## src/rtl/regfile_wb_arbiter_if.sv

```systemverilog
// Writeback request/grant bundle between the two writeback sources, decode and the register file.
interface regfile_wb_arbiter_if #(
  parameter int unsigned WORD_W = 32,
  parameter int unsigned NREG   = 32
) ();
  localparam int unsigned SEL_W = $clog2(NREG);

  logic              a_valid;
  logic [SEL_W-1:0]  a_sel;
  logic [WORD_W-1:0] a_dat;
  logic              a_ready;
  logic              b_valid;
  logic [SEL_W-1:0]  b_sel;
  logic [WORD_W-1:0] b_dat;
  logic              b_ready;
  logic              WEN;
  logic [SEL_W-1:0]  wsel;
  logic [WORD_W-1:0] wdat;
  logic [SEL_W-1:0]  rsel1;
  logic [SEL_W-1:0]  rsel2;
  logic              hazard1;
  logic              hazard2;
  logic [15:0]       conflict_cnt;

  modport slave (
    input  a_valid, a_sel, a_dat, b_valid, b_sel, b_dat, rsel1, rsel2,
    output a_ready, b_ready, WEN, wsel, wdat, hazard1, hazard2, conflict_cnt
  );

  modport master (
    output a_valid, a_sel, a_dat, b_valid, b_sel, b_dat, rsel1, rsel2,
    input  a_ready, b_ready, WEN, wsel, wdat, hazard1, hazard2, conflict_cnt
  );
endinterface

```

## src/rtl/regfile_wb_arbiter.sv

```systemverilog
// Two-entry writeback arbiter: holds one ALU and one load result, serialises them onto the
// single register-file write port, and flags read hazards against pending writes.
module regfile_wb_arbiter #(
  parameter int unsigned WORD_W = 32,
  parameter int unsigned NREG   = 32
) (
  input logic                 clk,
  input logic                 nrst,
  regfile_wb_arbiter_if.slave bus
);
  localparam int unsigned SEL_W = $clog2(NREG);
  localparam int unsigned CNT_W = 16;
  localparam logic [CNT_W-1:0] CNT_MAX = '1;

  // holding entries; hage_x set means "younger than the other valid entry"
  logic              hv_a, hv_b;
  logic              hage_a, hage_b;
  logic [SEL_W-1:0]  hsel_a, hsel_b;
  logic [WORD_W-1:0] hdat_a, hdat_b;
  logic              prio;
  logic [CNT_W-1:0]  cnt;

  logic              hv_a_n, hv_b_n;
  logic              hage_a_n, hage_b_n;
  logic [SEL_W-1:0]  hsel_a_n, hsel_b_n;
  logic [WORD_W-1:0] hdat_a_n, hdat_b_n;
  logic              prio_n;
  logic [CNT_W-1:0]  cnt_n;

  logic rdy_a_c, rdy_b_c, load_a_c, load_b_c;
  logic both_c, gnt_a_c, gnt_b_c;

  // handshake and grant selection from entry state only
  always_comb begin
    rdy_a_c  = !hv_a && !nrst;
    rdy_b_c  = !hv_b && !nrst;
    load_a_c = bus.a_valid && rdy_a_c && (bus.a_sel != '0);
    load_b_c = bus.b_valid && rdy_b_c && (bus.b_sel != '0);
    both_c   = hv_a && hv_b;
    gnt_a_c  = 1'b0;
    gnt_b_c  = 1'b0;
    if (!nrst) begin
      if (both_c) begin
        // same target keeps write-after-write order; otherwise round-robin
        if (hsel_a == hsel_b) gnt_a_c = !hage_a;
        else                  gnt_a_c = !prio;
        gnt_b_c = !gnt_a_c;
      end else begin
        gnt_a_c = hv_a;
        gnt_b_c = hv_b;
      end
    end
  end

  always_comb begin
    bus.a_ready = rdy_a_c;
    bus.b_ready = rdy_b_c;
    bus.WEN     = gnt_a_c || gnt_b_c;
    bus.wsel    = '0;
    bus.wdat    = '0;
    if (gnt_a_c) begin
      bus.wsel = hsel_a;
      bus.wdat = hdat_a;
    end else if (gnt_b_c) begin
      bus.wsel = hsel_b;
      bus.wdat = hdat_b;
    end
    bus.hazard1 = !nrst && (bus.rsel1 != '0) &&
                  ((hv_a && (hsel_a == bus.rsel1)) || (hv_b && (hsel_b == bus.rsel1)));
    bus.hazard2 = !nrst && (bus.rsel2 != '0) &&
                  ((hv_a && (hsel_a == bus.rsel2)) || (hv_b && (hsel_b == bus.rsel2)));
    bus.conflict_cnt = cnt;
  end

  // next entry state: grant clears, accept loads, age tracks load order
  always_comb begin
    hv_a_n   = hv_a;
    hv_b_n   = hv_b;
    hage_a_n = hage_a;
    hage_b_n = hage_b;
    hsel_a_n = hsel_a;
    hsel_b_n = hsel_b;
    hdat_a_n = hdat_a;
    hdat_b_n = hdat_b;
    prio_n   = prio;
    cnt_n    = cnt;

    if (gnt_a_c) begin
      hv_a_n   = 1'b0;
      hage_a_n = 1'b0;
      hage_b_n = 1'b0;
    end
    if (gnt_b_c) begin
      hv_b_n   = 1'b0;
      hage_b_n = 1'b0;
      hage_a_n = 1'b0;
    end

    if (load_a_c) begin
      hv_a_n   = 1'b1;
      hsel_a_n = bus.a_sel;
      hdat_a_n = bus.a_dat;
      hage_a_n = hv_b && !gnt_b_c;
    end
    if (load_b_c) begin
      hv_b_n   = 1'b1;
      hsel_b_n = bus.b_sel;
      hdat_b_n = bus.b_dat;
      hage_b_n = (hv_a && !gnt_a_c) || load_a_c;
    end

    if (gnt_a_c || gnt_b_c) prio_n = gnt_a_c;
    if (both_c && (cnt != CNT_MAX)) cnt_n = cnt + CNT_W'(1);
  end

  always_ff @(posedge clk) begin
    if (nrst) begin
      hv_a   <= 1'b0;
      hv_b   <= 1'b0;
      hage_a <= 1'b0;
      hage_b <= 1'b0;
      hsel_a <= '0;
      hsel_b <= '0;
      hdat_a <= '0;
      hdat_b <= '0;
      prio   <= 1'b0;
      cnt    <= '0;
    end else begin
      hv_a   <= hv_a_n;
      hv_b   <= hv_b_n;
      hage_a <= hage_a_n;
      hage_b <= hage_b_n;
      hsel_a <= hsel_a_n;
      hsel_b <= hsel_b_n;
      hdat_a <= hdat_a_n;
      hdat_b <= hdat_b_n;
      prio   <= prio_n;
      cnt    <= cnt_n;
    end
  end
endmodule
```

## src/flat_wrapper.sv

```systemverilog
// flat-port wrapper written by rule: the top's interface ports become plain ports
module regfile_wb_arbiter_flat 
#(
  parameter int unsigned WORD_W = 32,
  parameter int unsigned NREG   = 32
)
  (clk, nrst, bus_a_valid, bus_a_sel, bus_a_dat, bus_b_valid, bus_b_sel, bus_b_dat, bus_rsel1, bus_rsel2, bus_a_ready, bus_b_ready, bus_WEN, bus_wsel, bus_wdat, bus_hazard1, bus_hazard2, bus_conflict_cnt);
  regfile_wb_arbiter_if #(.WORD_W(WORD_W), .NREG(NREG)) bus_i ();
  input logic clk;
  input logic nrst;
  input wire logic [$bits(bus_i.a_valid)-1:0] bus_a_valid;
  input wire logic [$bits(bus_i.a_sel)-1:0] bus_a_sel;
  input wire logic [$bits(bus_i.a_dat)-1:0] bus_a_dat;
  input wire logic [$bits(bus_i.b_valid)-1:0] bus_b_valid;
  input wire logic [$bits(bus_i.b_sel)-1:0] bus_b_sel;
  input wire logic [$bits(bus_i.b_dat)-1:0] bus_b_dat;
  input wire logic [$bits(bus_i.rsel1)-1:0] bus_rsel1;
  input wire logic [$bits(bus_i.rsel2)-1:0] bus_rsel2;
  output wire logic [$bits(bus_i.a_ready)-1:0] bus_a_ready;
  output wire logic [$bits(bus_i.b_ready)-1:0] bus_b_ready;
  output wire logic [$bits(bus_i.WEN)-1:0] bus_WEN;
  output wire logic [$bits(bus_i.wsel)-1:0] bus_wsel;
  output wire logic [$bits(bus_i.wdat)-1:0] bus_wdat;
  output wire logic [$bits(bus_i.hazard1)-1:0] bus_hazard1;
  output wire logic [$bits(bus_i.hazard2)-1:0] bus_hazard2;
  output wire logic [$bits(bus_i.conflict_cnt)-1:0] bus_conflict_cnt;
  assign bus_i.a_valid = bus_a_valid;
  assign bus_i.a_sel = bus_a_sel;
  assign bus_i.a_dat = bus_a_dat;
  assign bus_i.b_valid = bus_b_valid;
  assign bus_i.b_sel = bus_b_sel;
  assign bus_i.b_dat = bus_b_dat;
  assign bus_i.rsel1 = bus_rsel1;
  assign bus_i.rsel2 = bus_rsel2;
  assign bus_a_ready = bus_i.a_ready;
  assign bus_b_ready = bus_i.b_ready;
  assign bus_WEN = bus_i.WEN;
  assign bus_wsel = bus_i.wsel;
  assign bus_wdat = bus_i.wdat;
  assign bus_hazard1 = bus_i.hazard1;
  assign bus_hazard2 = bus_i.hazard2;
  assign bus_conflict_cnt = bus_i.conflict_cnt;
  regfile_wb_arbiter #(.WORD_W(WORD_W), .NREG(NREG)) u_core (.clk(clk), .nrst(nrst), .bus(bus_i));
endmodule
```

## config.mk

```make
export PLATFORM = asap7
export DESIGN_NAME = regfile_wb_arbiter_flat
export DESIGN_NICKNAME = d
export VERILOG_FILES = /design/src/rtl/regfile_wb_arbiter_if.sv /design/src/rtl/regfile_wb_arbiter.sv /design/src/flat_wrapper.sv
export SDC_FILE = /design/constraint.sdc
export NUM_CORES = 1
export LEC_CHECK = 0
export BUFFER_PORTS_ARGS = -buffer_cell BUFx2_ASAP7_75t_R
export CAP_MARGIN = 20
export CORE_MARGIN = 0.5
export CORE_UTILIZATION = 35
export CORNER = BC
export CTS_BUF_LIST = BUFx8_ASAP7_75t_R
export CTS_CLUSTER_DIAMETER = 40
export DETAILED_ROUTE_END_ITERATION = 8
export GPL_TIMING_DRIVEN = 0
export HOLD_SLACK_MARGIN = 6.0
export PLACE_DENSITY_LB_ADDON = 0.1
export SYNTH_ARGS = -nofsm -noshare
export SYNTH_HDL_FRONTEND = slang
export SYNTH_SLANG_ARGS = --single-unit
```

## constraint.sdc

```tcl
# times in ps, capacitances in fF
create_clock -name clk -period 670 [get_ports clk]
set_clock_uncertainty 20 [all_clocks]
set_input_delay 134 -clock clk [delete_from_list [all_inputs] [get_ports clk]]
set_output_delay 134 -clock clk [all_outputs]
set_load 2 [all_outputs]
```

==> results by group <==
Die
  • Die width: 14.81 um
  • Core area: ~190 um2
  • Initial core utilization: 0.3602
  • Die Height: 14.81 um
  • # IOs: approximately 150
  • FP Rows: 50
  • Die area: about 220 um2

Setup path
  • Critical Path Max Stage Delay: 33 ps
  • Top cell by count, worst path: BUFx2
  • Worst-path maximum fanout: 10
  • Worst path required time: 516 ps
  • CP Capture Type: primary output
  • Startpoint Class: primary input
  • Kind of critical path: primary input to primary output
  • CP delay by family, top: buffers and inverters
  • Buffers & Inverters on Critical Path: 5
  • Worst path arrival time: around 290 ps
  • Slowest CP cell: OA211x2
  • Crit-path cells: BUFx2, INVx1, BUFx2, BUFx2, OA211x2, BUFx2

Yosys
  • Adder-Cell Fraction of Synth Area: 0
  • Post-synthesis area per instance: 0.1404 um2
  • Largest family of logic cells by synthesized area: compound AO/OA/AOI/OAI gates
  • Cells after synthesis: 475
  • Simple logic cell fraction of the synthesized area: 0.1845
  • Flops & latches, synth: 93
  • Synthesized Nets: 563
  • Syn Std Cell Area: between 60 and 70 um2
  • Compound-Gate Fraction of Synth Area: 0.2800
  • Netlist cell types: 31
  • Post-synthesis xor/xnor area fraction: 0.06011
  • Yosys warnings: 1
  • Sequential cell area fraction in the yosys report: 0.4066

Clock network
  • Clock buffer depth: 2
  • Clock root cell: BUFx8
  • Reg clk slew, reported paths: 14 ps
  • Htree depth: 3
  • Later-pin clock latency in the skew report: about 42 ps
  • CTS tree: done
  • Hold Buf Count CTS: 0
  • Post-CTS Resized: 0
  • Post-CTS Setup Inserts: 0
  • Num CTS Buffers: 9
  • CTS Sinks: 93

Global routing
  • Via count of the first global-routing pass: between 5,000 and 6,000
  • Gr usage total: 0.09574
  • M3 global-route usage: 0.1840
  • Grt ovf: 0
  • GRT M4 Usage: 0.03178
  • Largest net degree at the start of global routing: 16
  • First-pass GRT wire length: 2551 um
  • Global-route M2 utilization: 0.2165
  • Most Crowded Layer GR: M2

Timing
  • Tmin final: 445.5 ps
  • Final hold vios: 0
  • Slew Limit Fails: 0
  • RSZ-0062 raised after global routing: false
  • Hold_ws: roughly 19 ps
  • Endpoints failing setup: 0
  • Worst-Margin Slew: 70.88 ps
  • Setup TNS: 0 ps
  • Period utilization: 0.6649
  • Fmax achieved: around 2.2 GHz
  • Max_slew headroom: 0.7785

Power
  • Leakage: between 50 and 60 nW
  • VDD IR max: between 0.0015 and 0.002 V
  • Pwr dens: 5633 nW/um2
  • Overall Power: 462.9 uW

Routing
  • Final WL: between 1500 and 2000 um
  • DR vias/cell: between 7 and 8
  • Routed Antenna Nets: 0
  • DR DRC count: 0
  • Vias: ~5,200
  • DRT Pass-1 Iters: 4
  • Initial DRC count: 92
  • Wirelength per Cell: 2.311 um

Outcome
  • Status: finished clean

Run
  • Max Cap Viol: 0

Place
  • Hpwl dp: about 1300 um
  • Global placement routability congestion: 0.6003
  • DP Area: 80.12 um2
  • Port-buffer cells: 144

Finish
  • Commonest non-fill, non-tap cell in the layout: BUFx2
  • Layout Utilization: 0.4438
  • Area Overhead vs Synth: 23.19%
  • Fin area: 82.17 um2
  • Layout cell share with drive strength beyond 1: 0.5142
  • Most frequent cells in the layout: 173 x BUFx2, 93 x DFFHQNx1, 79 x OA211x2
  • Fin nets: 718
  • ANT cells: 0

Worst hold path
  • Hold WC Path Type: register to register
[area by class of cell]
cell class | count | area (um2)
Timing Repair Buffer | 144 | 10.50
Multi-Input combinational cell | 315 | 34.99
Inverter | 26 | 1.137
Tap cell | 100 | 2.916
Sequential cell | 93 | 27.12
Clock buffer | 9 | 1.575
Buffer | 41 | 3.455
Fill cell | 1006 | 103.0
Clock inverter | 6 | 0.4811
[Yosys cell counts]
| cell | n | area (um2) |
|---|---|---|
| OR5x1 | 5 | 0.5832 |
| BUFx6f | 5 | 0.7290 |
| AO32x1 | 7 | 0.8165 |
| BUFx3 | 7 | 0.6124 |
| OAI22x1 | 25 | 3.645 |
| OR4x1 | 3 | 0.3062 |
| NAND3x1 | 1 | 0.1604 |
| OA21x2 | 5 | 0.5103 |
| NOR3x1 | 1 | 0.1604 |
| OA211x2 | 79 | 9.215 |
| OR3x2 | 1 | 0.1021 |
| AOI22x1 | 1 | 0.1458 |
| AND2x4 | 1 | 0.1458 |
| AND5x2 | 1 | 0.2916 |
| XNOR2x2 | 7 | 1.123 |
| AND5x1 | 1 | 0.1166 |
| OR3x1 | 9 | 0.7873 |
| OAI21x1 | 10 | 1.166 |
| NAND2x1 | 75 | 6.561 |
| DFFHQNx1 | 93 | 27.12 |
| NOR2x1 | 8 | 0.6998 |
| XOR2x2 | 18 | 2.887 |
| AND3x1 | 8 | 0.6998 |
| INVx1 | 26 | 1.137 |
| OR2x4 | 2 | 0.2333 |
| AO21x1 | 15 | 1.312 |
| BUFx2 | 29 | 2.114 |
| AND4x1 | 4 | 0.4082 |
| AND2x2 | 7 | 0.6124 |
| AOI21x1 | 16 | 1.866 |
| OR2x2 | 5 | 0.4374 |
[worst reg2reg max path: stages (launching register included)]
cell and delay, ps:
DFFHQNx1 48, OR5x1 46, OR3x1 27, BUFx6f 16, OAI21x1 15, BUFx3 24, OAI21x1 9, OA211x2 26
[routing by layer]
| metal | vias to the layer above | routed length, um |
|---|---|---|
| M1 | 2002 | - |
| M2 | 2750 | 680 |
| M3 | 323 | 780 |
| M4 | 103 | 140 |
| M5 | 0 | 94 |
| M6 | 0 | 0 |
| M7 | - | 0 |
[flip-flops by register name (all words and copies together), names as in the netlist]
| signal | cells |
|---|---|
| u_core.bus.conflict_cnt | 16 |
| u_core.hdat_b | 32 |
| u_core.hdat_a | 32 |
| u_core.prio | 1 |
| u_core.hv_a | 1 |
| u_core.hv_b | 1 |
| u_core.hsel_a | 5 |
| u_core.hsel_b | 5 |
[where the power goes]
group	internal, mW	switching (mW)
sequential	0.225	0.0117
combinational	0.0450	0.0375
clock	0.0658	0.0778
total	0.336	0.127
[cell families after synthesis]
family	Yosys count
XOR/XNOR	25
AO/OA/AOI/OAI	158
AND/OR/NAND/NOR	132
buffers and inverters	67
flip-flops	93
[final timing paths]
check / slack (ps) / to / cells after the start / startpoint
worst max-delay path: 225 / bus_hazard1 / 6 / nrst
worst min-delay path: 19 / u_core.bus.conflict_cnt[4]$_SDFFE_PP0P_ / 1 / u_core.bus.conflict_cnt[4]$_SDFFE_PP0P_
worst max register to register: 435 / u_core.bus.conflict_cnt[2]$_SDFFE_PP0P_ / 7 / u_core.bus.conflict_cnt[5]$_SDFFE_PP0P_
worst min register to register: 19 / u_core.bus.conflict_cnt[4]$_SDFFE_PP0P_ / 1 / u_core.bus.conflict_cnt[4]$_SDFFE_PP0P_
[stage by stage]
stage | std cells | setup WS, ps
2_1_floorplan | 475 | 259.4
3_3_place_gp | 719 | 227.0
3_5_place_dp | 719 | 225.8
4_1_cts | 734 | 225.7
5_1_grt | 734 | 218.8
6_report | 734 | 224.5
(Power assumes the default switching activity.)
